## src/rtl/muxn_pkg.sv

```systemverilog
// Shared types and default sizing for the N-channel registered mux/arbiter.
package muxn_pkg;

  typedef enum logic {
    MODE_SELECT = 1'b0,
    MODE_ARB    = 1'b1
  } muxn_mode_t;

  localparam int unsigned MUXN_N_DEF = 32;
  localparam int unsigned MUXN_W_DEF = 32;

endpackage

```

## src/rtl/muxn_rr_pick.sv

```systemverilog
// Round-robin picker: the first requester at or above ptr wins, else the lowest requester overall.
module muxn_rr_pick #(
  parameter  int unsigned N    = 32,
  localparam int unsigned SELW = $clog2(N)
) (
  input  logic [N-1:0]    req,
  input  logic [SELW-1:0] ptr,
  output logic            grant_valid,
  output logic [SELW-1:0] grant_idx
);

  logic            w_hi_v;
  logic            w_lo_v;
  logic [SELW-1:0] w_hi_idx;
  logic [SELW-1:0] w_lo_idx;

  // Scanning downward leaves the lowest qualifying index in each candidate.
  always_comb begin
    w_hi_v   = 1'b0;
    w_lo_v   = 1'b0;
    w_hi_idx = '0;
    w_lo_idx = '0;
    for (int i = int'(N) - 1; i >= 0; i--) begin
      if (req[i]) begin
        w_lo_v   = 1'b1;
        w_lo_idx = SELW'(i);
        if (SELW'(i) >= ptr) begin
          w_hi_v   = 1'b1;
          w_hi_idx = SELW'(i);
        end
      end
    end
    grant_valid = w_lo_v;
    grant_idx   = w_hi_v ? w_hi_idx : w_lo_idx;
  end

endmodule

```

## src/rtl/muxn_arb.sv

```systemverilog
// N-channel W-bit registered mux with valid/ready handshake, explicit select or arbitration.
// Define MUXN_RR_EN for round-robin arbitration; otherwise the lowest valid index wins.
module muxn_arb
  import muxn_pkg::*;
#(
  parameter  int unsigned N    = MUXN_N_DEF,
  parameter  int unsigned W    = MUXN_W_DEF,
  localparam int unsigned SELW = $clog2(N)
) (
  input  logic                clk,
  input  logic                rst,
  input  logic                mode,
  input  logic [SELW-1:0]     sel,
  input  logic [N-1:0]        in_valid,
  input  logic [N-1:0][W-1:0] in_data,
  output logic [N-1:0]        in_ready,
  output logic                out_valid,
  output logic [W-1:0]        out_data,
  output logic [SELW-1:0]     out_sel,
  input  logic                out_ready
);

  localparam logic [0:0] ST_EMPTY = 1'b0;
  localparam logic [0:0] ST_FULL  = 1'b1;

  logic [0:0]      r_state;
  logic [0:0]      w_state_nxt;
  logic [W-1:0]    r_data;
  logic [W-1:0]    w_data_nxt;
  logic [SELW-1:0] r_sel;
  logic [SELW-1:0] w_sel_nxt;

  logic            w_load;
  logic            w_sel_ok;
  logic            w_arb_v;
  logic [SELW-1:0] w_arb_idx;
  logic            w_grant;
  logic [SELW-1:0] w_gidx;
  logic            w_take;

  // Out-of-range select indices are filtered before indexing in_valid.
  assign w_sel_ok = (32'(sel) < N) && in_valid[sel];

`ifdef MUXN_RR_EN
  logic [SELW-1:0] r_ptr;
  logic [SELW-1:0] w_ptr_nxt;

  muxn_rr_pick #(.N(N)) u_pick (
    .req         (in_valid),
    .ptr         (r_ptr),
    .grant_valid (w_arb_v),
    .grant_idx   (w_arb_idx)
  );

  // Pointer moves past every accepted grant, whichever mode produced it.
  always_comb begin
    w_ptr_nxt = r_ptr;
    if (w_take) begin
      w_ptr_nxt = (w_gidx == SELW'(N - 1)) ? '0 : w_gidx + SELW'(1);
    end
  end

  always_ff @(posedge clk) begin
    if (rst) begin
      r_ptr <= '0;
    end else begin
      r_ptr <= w_ptr_nxt;
    end
  end
`else
  // Fixed priority: downward scan leaves the lowest valid index.
  always_comb begin
    w_arb_v   = 1'b0;
    w_arb_idx = '0;
    for (int i = int'(N) - 1; i >= 0; i--) begin
      if (in_valid[i]) begin
        w_arb_v   = 1'b1;
        w_arb_idx = SELW'(i);
      end
    end
  end
`endif

  always_comb begin
    w_grant = w_sel_ok;
    w_gidx  = sel;
    if (muxn_mode_t'(mode) == MODE_ARB) begin
      w_grant = w_arb_v;
      w_gidx  = w_arb_idx;
    end
  end

  assign w_load   = (r_state == ST_EMPTY) | out_ready;
  assign w_take   = w_load & w_grant & ~rst;
  assign in_ready = w_take ? (N'(1) << w_gidx) : '0;

  // Output stage: load on accept, empty on an idle load slot, otherwise hold.
  always_comb begin
    w_state_nxt = r_state;
    w_data_nxt  = r_data;
    w_sel_nxt   = r_sel;
    if (w_take) begin
      w_state_nxt = ST_FULL;
      w_data_nxt  = in_data[w_gidx];
      w_sel_nxt   = w_gidx;
    end else if (w_load) begin
      w_state_nxt = ST_EMPTY;
    end
  end

  always_ff @(posedge clk) begin
    if (rst) begin
      r_state <= ST_EMPTY;
      r_data  <= '0;
      r_sel   <= '0;
    end else begin
      r_state <= w_state_nxt;
      r_data  <= w_data_nxt;
      r_sel   <= w_sel_nxt;
    end
  end

  assign out_valid = (r_state == ST_FULL);
  assign out_data  = r_data;
  assign out_sel   = r_sel;

endmodule

```

## config.mk

```make
export PLATFORM = ihp-sg13g2
export DESIGN_NAME = muxn_arb
export DESIGN_NICKNAME = d
export VERILOG_FILES = /design/src/rtl/muxn_pkg.sv /design/src/rtl/muxn_rr_pick.sv /design/src/rtl/muxn_arb.sv
export SDC_FILE = /design/constraint.sdc
export NUM_CORES = 1
export LEC_CHECK = 0
export ABC_AREA = 1
export BUFFER_PORTS_ARGS = -buffer_cell sg13g2_buf_1
export CELL_PAD_IN_SITES_DETAIL_PLACEMENT = 1
export CELL_PAD_IN_SITES_GLOBAL_PLACEMENT = 1
export CORE_AREA = 20 20 369 372
export DETAILED_ROUTE_END_ITERATION = 7
export DIE_AREA = 0 0 389 392
export PLACE_DENSITY = 0.61
export SLEW_MARGIN = 10
export SYNTH_ARGS = -nofsm -noshare
export SYNTH_HDL_FRONTEND = slang
export SYNTH_HIERARCHICAL = 1
export SYNTH_SLANG_ARGS = --single-unit
```

## constraint.sdc

```tcl
create_clock -name clk -period 6.6 [get_ports clk]
set_input_delay 0 -clock clk [delete_from_list [all_inputs] [get_ports clk]]
set_output_delay 0 -clock clk [all_outputs]
set_load 0.005 [all_outputs]
```

==> Implementation_results.wiki, run 1 <==
{| class="wikitable"
! Metric !! Value
|-
| RD Place Congestion || 0.6800
|-
| Number of distinct library cells after synthesis || 28
|-
| Cell-internal power || 891.7 uW
|-
| Sequential power share || 0.221
|-
| Number of global-route vias before repair || 22880
|-
| Critical Path Source Type || input port
|-
| Switch share || 0.4307
|-
| Area Growth Syn to Fin || 23.98%
|-
| Maximum number of pins on one net before global-route repair || 9
|-
| HPWL reported at the end of detailed placement || 152.4 mm
|-
| Final number of setup-violating endpoints || 0
|-
| Max-capacitance violation count || 0
|-
| CP endpoint kind || register
|-
| Total of cells resized after clock tree synthesis || 0
|-
| Worst-skew pair later-pin latency || 0.17 ns
|-
| Crit-path most repeated cell || sg13g2_nand3_1
|-
| Total via count in the routed design || 22050
|-
| Die outline width || 389 um
|-
| Hold Vio Cnt, Final || 0
|-
| Clk buf depth || 2
|-
| Power Dens Cells || 46.83 mW/mm^2
|-
| Number of standard cells after synthesis || 2504
|-
| DRT iter0 DRCs || 1592
|-
| Drt via density || 5.840
|-
| Internal reg-to-reg setup slack || 4.31 ns
|-
| Clock tree root buffer cell || sg13g2_buf_16
|-
| Number of filler cells placed in the layout || 10150
|-
| Flip-flop and latch count after synthesis || 38
|-
| Most common library cells after synthesis || sg13g2_nand2_1, sg13g2_nand3_1, sg13g2_a21oi_1
|-
| Area of the core region || 0.1212 mm^2
|-
| Number of buffers added for setup after CTS || 0
|-
| Post-route minimum period || 3.614 ns
|-
| Slew @ Worst Pin || 0.7448 ns
|-
| Tapcells || 0
|-
| Crit-path slowest cell || sg13g2_nand3_1
|-
| # H-tree levels || 3
|-
| Arrival time at the worst endpoint || 3.66 ns
|-
| Sum of negative setup slack || 0 ns
|-
| Net Sw Power || 678.5 uW
|-
| Area share of the leading cell type in the synthesized netlist || 0.1204
|-
| DR DRC count || 0
|-
| Synth Warn # || 3
|-
| Global route total overflow || 0
|-
| Antenna Nets Post-Route || 0
|-
| Die footprint || 0.1525 mm^2
|-
| Worst Path Required || 6.65 ns
|-
| Result of the run || completed
|-
| Critical path's largest stage delay || 0.56 ns
|-
| Maximum resistive drop on vdd || 2321 uV
|-
| Cells taking the most area after synthesis || sg13g2_nand2_1, sg13g2_nand3_1, sg13g2_buf_16
|-
| Number of nets in the final layout || 4840
|-
| Initial antenna violation count || 6
|-
| Max frequency || 276.7 MHz
|-
| First-pass GRT wire length || 218.8 mm
|-
| Worst setup skew after layout || 0.002798 ns
|-
| Average instance area after synthesis || 10.84 um^2
|-
| Maximum fanout along the worst path || 8
|-
| Total global routing track utilization || 0.1359
|-
| Unrepaired setup endpoints after global routing || no
|-
| Cts bufs inserted || 9
|-
| Most instantiated flip-flop cell in the synthesis netlist || sg13g2_dfrbpq_1
|-
| Clock tree from TritonCTS || done
|-
| Placement Setup Slack || 2.701 ns
|-
| Max-fanout violation count || 0
|-
| Share of the clock period used by the worst path || 0.5476
|-
| Max-slew violation total from the final report || 0
|-
| Number of placed I/O pins || 1135
|-
| Starting density of the core || 0.2239
|-
| Final WL || 166.1 mm
|-
| Cell row count || 92
|-
| Path class of the lowest-slack min-delay path || input port to register
|-
| Relative contribution of combinational cells to total power || 0.592
|-
| Cell type with the highest aggregate area in the netlist || sg13g2_nand2_1
|-
| Category of the critical setup timing path || input port to register
|-
| CTS sink cnt || 38
|-
| Clk slew on worst S/H paths || 0.02 ns
|-
| Setup ws final || 2.986 ns
|-
| Post-synthesis sequential area ratio || 0.06861
|-
| Post-cts hold buffer count || 0
|-
| Port buffer count || 1134
|-
| Power share of the clock group || 0.187
|-
| Die outline height || 392 um
|-
| Total iterations of the first detailed-routing run || 5
|-
| Ratio of cells with drive above 1 in the final layout || 0.1351
|-
| Cell area after synthesis || 0.02713 mm^2
|-
| Leakage || 5172 nW
|-
| Remaining max-slew budget at the tightest pin || 0.7030
|-
| WL/cell || 43.99 um
|-
| Most frequent cell after synthesis || sg13g2_nand2_1
|}
routing by layer:
layer / track usage / vias to the layer above / wire length, um
Metal5: 0 / - / 110
Metal4: 0.002366 / 16 / 5628
Metal3: 0.2218 / 596 / 75810
Metal2: 0.3305 / 10600 / 84540
Metal1: - / 10840 / -
flip-flops by register name, indices dropped and copies added (netlist names):
name	count
out_sel	5
out_data	32
out_valid	1
cells by family after synthesis:
logic type / synth area share
AND/OR/NAND/NOR: 0.6126
AO/OA/AOI/OAI: 0.1256
buffers and inverters: 0.1929
flip-flops: 0.06861
other: 0.0002675
placed cells by master (no fill, tap or decap):
cell,count
sg13g2_a21o_1,2
sg13g2_a21oi_1,200
sg13g2_a21oi_2,41
sg13g2_a22oi_1,37
sg13g2_antennanp,1
sg13g2_buf_1,1451
sg13g2_buf_16,9
sg13g2_dfrbpq_1,38
sg13g2_inv_1,83
sg13g2_inv_2,3
sg13g2_inv_4,5
sg13g2_nand2_1,450
sg13g2_nand2_2,186
sg13g2_nand2b_1,1
sg13g2_nand3_1,359
sg13g2_nand3b_1,1
sg13g2_nand4_1,116
sg13g2_nor2_1,182
sg13g2_nor2_2,103
sg13g2_nor2b_1,196
sg13g2_nor2b_2,163
sg13g2_nor3_1,13
sg13g2_nor4_1,35
sg13g2_o21ai_1,63
sg13g2_tiehi,38
power by group through the flow:
stage	clock network [mW]	registers (mW)	logic [mW]
6_report	0.295	0.348	0.933
5_1_grt	0.304	0.349	1.04
4_1_cts	0.295	0.348	0.940
3_5_place_dp	0	0.350	0.936
3_3_place_gp	0	0.350	0.932
2_1_floorplan	0	0.347	0.644
critical path, delay by kind of cell:
family | cells | cell delay (ns)
buffers and inverters | 6 | 1.39
AO/OA/AOI/OAI | 2 | 0.22
AND/OR/NAND/NOR | 22 | 2.05
final cells by class:
type | count | area [um^2] | share of cell area
inverters | 89 | 517.1 | 0.01537
flip-flops and latches | 38 | 1862 | 0.05534
multi-input cells | 2148 | 20030 | 0.5954
clock inverters | 2 | 10.89 | 0.0003236
diodes | 1 | 5.443 | 0.0001618
repair buffers | 1451 | 10530 | 0.3130
tie cells | 38 | 275.8 | 0.008198
clock buffers | 9 | 408.2 | 0.01214
stage by stage:
step / hold slack (ns) / cells / power, mW / cell area, um^2 / util
final: 0.07804 / 3776 / 1.575 / 33640 / 0.2776
after global routing: 0.07322 / 3775 / 1.689 / 33640 / 0.2775
after CTS: 0.04637 / 3775 / 1.582 / 33640 / 0.2775
after detailed placement: 0.2495 / 3764 / 1.286 / 33220 / 0.2741
after global placement: 0.2508 / 3764 / 1.282 / 33220 / 0.2741
after floorplan: 0.1408 / 2541 / 0.9916 / 27400 / -
final timing paths:
check               startpoint           end  cells after the start
setup / recovery  in_valid[30]   out_data[4]                     30
setup reg to reg     out_valid  out_data[22]                     12
hold / removal             rst     out_valid                      2
hold reg to reg     out_sel[4]    out_sel[4]                      2
No activity file was read; power rests on OpenSTA's default activity.
==> inputs of run 2 (changes only) <==
- CORE_AREA: 20 20 369 372 -> 20 20 366 369
- DIE_AREA: 0 0 389 392 -> 0 0 386 389
- PLACE_DENSITY: 0.61 -> 0.65
- clock period: 6.6 -> 3.3 ns (I/O delays scaled with it)
==> run 2 against run 1 <==
Effect of this change: sequential power grew 100%; via count grew 2.5%; first-iteration DRC count barely moved; clock power is 99% higher; clock skew is essentially flat; die area shrank 1.5%; utilization grew 1.3 points; critical path depth up 19; global-route usage up 0.49 points; count of clock-buffer cells in the layout unchanged; largest power group unchanged.
==> Implementation_results.wiki, run 2 (synthesis results as in run 1) <==
{| class="wikitable"
! Metric !! Value
|-
| Result of the run || completed
|-
| Initial antenna violation count || 11 (+5)
|-
| Tapcells || 0 (unchanged)
|-
| Total iterations of the first detailed-routing run || 5 (unchanged)
|-
| Power Dens Cells || 93.85 mW/mm^2 (+100%)
|-
| Post-cts hold buffer count || 0 (unchanged)
|-
| Endpoint of the lowest-slack register-to-register path || out_data[23]
|-
| CP top delay family || simple AND/OR/NAND/NOR gates
|-
| Switch share || 0.4311 (about the same)
|-
| Net Sw Power || 1.396 mW (+110%)
|-
| Number of nets in the final layout || 4899 (+1.2%)
|-
| Remaining max-slew budget at the tightest pin || 0.8021 (+0.09911)
|-
| Critical Path Source Type || input port
|-
| HPWL reported at the end of detailed placement || 155.7 mm (+2.2%)
|-
| Path depth of the worst reg2reg path || 14 (+2)
|-
| Clock tree root buffer cell || sg13g2_buf_16
|-
| Power share of the clock group || 0.182 (-0.005)
|-
| Critical Path Start || in_valid[30]
|-
| Global route total overflow || 0 (unchanged)
|-
| Total via count in the routed design || 22610 (+2.5%)
|-
| Antenna Nets Post-Route || 0 (unchanged)
|-
| Die footprint || 0.1502 mm^2 (-1.5%)
|-
| Crit-path most repeated cell || sg13g2_nand2_2
|-
| RD Place Congestion || 0.6962 (+2.4%)
|-
| First-pass GRT wire length || 222.9 mm (+1.9%)
|-
| Maximum number of pins on one net before global-route repair || 9 (unchanged)
|-
| Clk buf depth || 2 (unchanged)
|-
| Unrepaired setup endpoints after global routing || no
|-
| Max frequency || 334.4 MHz
|-
| Startpoint of the lowest-slack register-to-register path || out_valid
|-
| Slew @ Worst Pin || 0.4963 ns (-0.2485 ns)
|-
| Ratio of cells with drive above 1 in the final layout || 0.1541 (+0.01905)
|-
| Routing usage on Metal3 || 0.2212 (-0.0006093)
|-
| Sequential power share || 0.215 (-0.006)
|-
| Area Growth Syn to Fin || 27.17%
|-
| Final WL || 169.7 mm (+2.2%)
|-
| Post-route minimum period || 2.990 ns
|-
| Critical path's largest stage delay || 0.19 ns (-0.37 ns)
|-
| # H-tree levels || 3 (unchanged)
|-
| Share of the clock period used by the worst path || 0.9061
|-
| Cell-internal power || 1.837 mW (+110%)
|-
| Crit-path slowest cell || sg13g2_buf_1
|-
| Port buffer count || 1134 (unchanged)
|-
| Cts bufs inserted || 9 (unchanged)
|-
| Leakage || 4991 nW (-3.5%)
|-
| Post-layout util || 0.2903 (+0.01267)
|-
| Relative contribution of combinational cells to total power || 0.604 (+0.012)
|-
| Final number of setup-violating endpoints || 0 (unchanged)
|-
| Drt via density || 5.897 (+0.98%)
|-
| Leading cell type in the layout, fill and taps excluded || sg13g2_buf_1
|-
| CP endpoint kind || register
|-
| Number of global-route vias before repair || 23200 (+1.4%)
|-
| Clock tree from TritonCTS || done
|-
| Metal4 demand-to-capacity share in global routing || 0.002268 (-0.00009813)
|-
| CTS sink cnt || 38 (unchanged)
|-
| Arrival time at the worst endpoint || 3.03 ns (-0.63 ns)
|-
| Category of the critical setup timing path || input port to register
|-
| Max-fanout violation count || 0 (unchanged)
|-
| Worst-skew pair later-pin latency || 0.17 ns (about the same)
|-
| Worst Path Required || 3.34 ns (-3.31 ns)
|-
| Internal reg-to-reg setup slack || 1.33 ns (-2.98 ns)
|-
| Starting density of the core || 0.2283 (+0.004347)
|-
| Area of the core region || 0.1189 mm^2 (-1.9%)
|-
| DRT iter0 DRCs || 1593 (+0.063%)
|-
| Sum of negative setup slack || 0 ns (unchanged)
|-
| Path class of the lowest-slack min-delay path || input port to register
|-
| Hold Vio Cnt, Final || 0 (unchanged)
|-
| Cell row count || 91 (-1.1%)
|-
| DR DRC count || 0 (unchanged)
|-
| Number of antenna diodes || 0 (-1)
|-
| Metal2 Resource Use GR || 0.3520 (+0.02158)
|-
| Most heavily used metal layer in global routing || Metal2
|-
| Number of placed I/O pins || 1135 (unchanged)
|-
| Max-capacitance violation count || 0 (unchanged)
|-
| Critical path buffers and inverters || 8 (+2)
|-
| Die outline width || 386 um (-0.77%)
|-
| Die outline height || 389 um (-0.77%)
|-
| Commonest cells after routing, fill and taps aside || sg13g2_buf_1, sg13g2_nand2_1, sg13g2_nand3_1, sg13g2_a21oi_1, sg13g2_nor2b_1
|-
| Worst setup skew after layout || 0.002749 ns (-0.00004867 ns)
|-
| Total global routing track utilization || 0.1408 (+0.004898)
|-
| Clk slew on worst S/H paths || 0.02 ns (about the same)
|-
| CP endpoint || out_data[6]
|-
| Maximum resistive drop on vdd || 4207 uV (+81%)
|-
| Number of cells on the critical path || 49 (+63%)
|-
| Max reg flops || 32 (unchanged)
|-
| WL/cell || 44.27 um (+0.65%)
|-
| Max-slew violation total from the final report || 0 (unchanged)
|-
| Maximum fanout along the worst path || 8 (unchanged)
|}
## run 2: cell count changes in the layout (fill, tap and decap cells not counted), sizes merged
cell	before	now
buf	1460	1519
antennanp	1	0
## run 2: power groups by stage
stage          clock network [mW]  logic (mW)  registers [mW]
6_report                    0.588        1.95           0.696
5_1_grt                     0.609        2.16           0.698
4_1_cts                     0.589        1.96           0.696
3_5_place_dp                    0        1.95           0.701
3_3_place_gp                    0        1.94           0.700
2_1_floorplan                   0        1.29           0.695
## run 2: how the worst min path moves through the flow
| stage | cells past startpoint | from | slack [ns] | end |
|---|---|---|---|---|
| 2_1_floorplan | 2 | rst | 0.14 | out_sel[3] |
| 3_3_place_gp | 1 | out_sel[2] | 0.26 | out_sel[2] |
| 3_5_place_dp | 1 | out_data[13] | 0.27 | out_data[13] |
| 4_1_cts | 4 | out_ready | 0.08 | out_valid |
| 5_1_grt | 4 | out_ready | 0.09 | out_valid |
| 6_report | 4 | out_ready | 0.11 | out_valid |
## run 2: cell type report
| type | count | area, um^2 |
|---|---|---|
| multi-input cells | 2148 | 20030 |
| tie cells | 38 | 275.8 |
| clock buffers | 9 | 408.2 |
| flip-flops and latches | 38 | 1862 |
| clock inverters | 2 | 10.89 |
| repair buffers | 1510 | 11400 |
| inverters | 89 | 517.1 |
| fillers | 9959 | 84370 |
## run 2: what timing repair did
action | 4_1_cts | 5_1_grt
setup buffers | 0 | 2
gates resized for setup | 0 | 5
setup endpoints to repair | 0 | 14
## run 2: tightest hold or removal path: cells and delay by family
kind	cells	cell delay, ns
AOI/OAI and AO/OA	1	0.06
buffers and inverters	2	0.13
and+or+nand+nor	1	0.04
## run 2: metal layers
| metal | up-vias | wire, um |
|---|---|---|
| Metal1 | 10950 | - |
| Metal5 | - | 133 |
| Metal2 | 10940 | 88150 |
| Metal3 | 704 | 75050 |
| Metal4 | 16 | 6417 |
## run 2: through the flow
step                      std cells  hold WS, ns  power, mW  worst slack [ns]  cell area [um^2]
final                          3834       0.1123      3.239            0.3098             34510
after global routing           3834      0.09048      3.463           0.01146             34510
after CTS                      3832      0.07570      3.247            0.1753             34480
after detailed placement       3821       0.2659      2.655          -0.01538             34060
after global placement         3821       0.2649      2.644          -0.03618             34060
after floorplan                2541       0.1408      1.983             1.189             27400
==> inputs of run 3 (changes only) <==
- CORE_AREA: 20 20 366 369 -> 20 20 369 372
- DIE_AREA: 0 0 386 389 -> 0 0 389 392
- PLACE_DENSITY: 0.65 -> 0.61
- RECOVER_POWER: default -> 25
- clock period: 3.3 -> 2.9 ns (I/O delays scaled with it)
==> run 3 against run 2 <==
Effect of this change: non-clock buffer count increased by 82; largest power group unchanged; via count about the same; design area rose by 3.8%; clock skew hardly changed.
==> Implementation_results.wiki, run 3 (synthesis results as in run 1) <==
{| class="wikitable"
! Metric !! Value
|-
| Max-fanout violation count || 0 (unchanged)
|-
| Commonest cells after routing, fill and taps aside || sg13g2_buf_1, sg13g2_nand2_1, sg13g2_nand3_1, sg13g2_a21oi_1, sg13g2_nor2b_1
|-
| Critical path's largest stage delay || 0.16 ns (-0.03 ns)
|-
| Routed Metal4 length || 5.396 mm (-16%)
|-
| Final hold slack || 0.03176 ns (-0.08057 ns)
|-
| RD Place Congestion || 0.6774 (-2.7%)
|-
| Total global routing track utilization || 0.1375 (-0.003294)
|-
| Post-route total power || 3.791 mW (+17%)
|-
| Die outline width || 389 um (+0.78%)
|-
| Result of the run || completed
|-
| Final number of setup-violating endpoints || 0 (unchanged)
|-
| First-pass GRT wire length || 221.9 mm (-0.45%)
|-
| Max reg flops || 32 (unchanged)
|-
| Leakage || 5062 nW (+1.4%)
|-
| Max-slew violation total from the final report || 0 (unchanged)
|-
| Area Growth Syn to Fin || 31.98%
|-
| Unrepaired setup endpoints after global routing || yes
|-
| Path depth of the worst reg2reg path || 12 (-2)
|-
| Area of the core region || 0.1212 mm^2 (+1.9%)
|-
| Setup ws final || 0.1965 ns (-0.1133 ns)
|-
| Power Dens Cells || 105.9 mW/mm^2 (+13%)
|-
| DRT iter0 DRCs || 1616 (+1.4%)
|-
| Worst-skew pair later-pin latency || 0.17 ns (about the same)
|-
| Max-capacitance violation count || 0 (unchanged)
|-
| Clk slew on worst S/H paths || 0.02 ns (about the same)
|-
| Post-route minimum period || 2.704 ns
|-
| Total via count in the routed design || 22630 (+0.071%)
|-
| Drt via density || 5.776 (-2.0%)
|-
| Routed Metal3 length || 77.22 mm (+2.9%)
|-
| CP endpoint kind || register
|-
| Global route total overflow || 0 (unchanged)
|-
| Clk buf depth || 2 (unchanged)
|-
| Maximum resistive drop on vdd || 21090 uV (+400%)
|-
| Cell count of the worst hold path || 2 (-2)
|-
| DR DRC count || 0 (unchanged)
|-
| Hold Vio Cnt, Final || 0 (unchanged)
|-
| Ratio of cells with drive above 1 in the final layout || 0.1719 (+0.01771)
|-
| # H-tree levels || 3 (unchanged)
|-
| Worst Path Required || 2.94 ns (-0.40 ns)
|-
| Starting density of the core || 0.2239 (-0.004347)
|-
| Leading cell type in the layout, fill and taps excluded || sg13g2_buf_1
|-
| Worst setup skew after layout || 0.002948 ns (+0.0001987 ns)
|-
| Remaining max-slew budget at the tightest pin || 0.8639 (+0.06189)
|-
| Internal reg-to-reg setup slack || 1.20 ns (-0.13 ns)
|-
| Cts bufs inserted || 9 (unchanged)
|-
| Maximum fanout along the worst path || 8 (unchanged)
|-
| Number of placed I/O pins || 1135 (unchanged)
|-
| Die footprint || 0.1525 mm^2 (+1.6%)
|-
| Critical Path Source Type || input port
|-
| Clock tree from TritonCTS || done
|-
| Max frequency || 369.9 MHz
|-
| Share of the clock period used by the worst path || 0.9323
|-
| HPWL reported at the end of detailed placement || 154.6 mm (-0.73%)
|-
| Category of the critical setup timing path || input port to register
|-
| Path class of the lowest-slack min-delay path || input port to register
|-
| Port buffer count || 1134 (unchanged)
|-
| Final WL || 168.4 mm (-0.77%)
|-
| Arrival time at the worst endpoint || 2.75 ns (-0.28 ns)
|-
| Crit-path most repeated cell || sg13g2_nand2_2
|-
| Total iterations of the first detailed-routing run || 5 (unchanged)
|-
| Die outline height || 392 um (+0.77%)
|-
| Slew @ Worst Pin || 0.3411 ns (-0.1552 ns)
|-
| WL Metal2 || 85.57 mm (-2.9%)
|-
| Clock tree root buffer cell || sg13g2_buf_16
|-
| Initial antenna violation count || 8 (-3)
|-
| Number of nets in the final layout || 4981 (+1.7%)
|-
| Placement Setup Slack || -0.1748 ns (-0.1594 ns)
|-
| Maximum number of pins on one net before global-route repair || 9 (unchanged)
|-
| WL/cell || 43.00 um (-2.9%)
|-
| Cell row count || 92 (+1.1%)
|-
| Crit-path slowest cell || sg13g2_buf_1
|-
| Antenna Nets Post-Route || 0 (unchanged)
|-
| CTS sink cnt || 38 (unchanged)
|-
| Tapcells || 0 (unchanged)
|-
| Number of global-route vias before repair || 23590 (+1.7%)
|}
## run 3: per-stage QoR
step | TNS [ns] | util | instance area, um^2 | instances
after floorplan | 0 | - | 27400 | 2541
after global placement | -1.039 | 0.2899 | 35130 | 3893
after detailed placement | -0.8636 | 0.2899 | 35130 | 3893
after CTS | 0 | 0.2933 | 35550 | 3904
after global routing | -0.1246 | 0.2955 | 35810 | 3916
final | 0 | 0.2955 | 35810 | 3917
## run 3: final timing paths
check	from	to
max	in_valid[30]	out_data[23]
min	rst	out_sel[4]
max reg2reg	out_valid	out_data[31]
min reg2reg	out_sel[3]	out_sel[3]
## run 3: worst max-delay path, delay by kind of cell
kind | cells | cell delay [ns]
buffers and inverters | 7 | 0.78
AOI/OAI and AO/OA | 1 | 0.10
and+or+nand+nor | 40 | 1.87
## run 3: report_power, final
part	switching (mW)	internal, mW
Clock	0.207	0.453
Sequential	0.0178	0.772
Combinational	1.37	0.965
Total	1.60	2.19
## run 3: per-layer routing
layer   global-route usage  share of wire
Metal2              0.3315           0.51
Metal3              0.2268           0.46
Metal4            0.002256          0.032
Metal5                   0         0.0015
## run 3: area by class of cell
| type | instances | area, um^2 |
|---|---|---|
| fillers | 10130 | 85370 |
| multi-input cells | 2148 | 20070 |
| repair buffers | 1592 | 12670 |
| flip-flops and latches | 38 | 1862 |
| inverters | 89 | 517.1 |
| clock buffers | 9 | 408.2 |
| tie cells | 38 | 275.8 |
| clock inverters | 2 | 10.89 |
| diodes | 1 | 5.443 |
## run 3: what timing repair did
action | in CTS | in global routing
endpoints found under the hold margin | 0 | 0
endpoints found under the setup margin | 0 | 31
hold buffers | 0 | 0
setup buffers | 0 | 12
resized for setup | 0 | 45
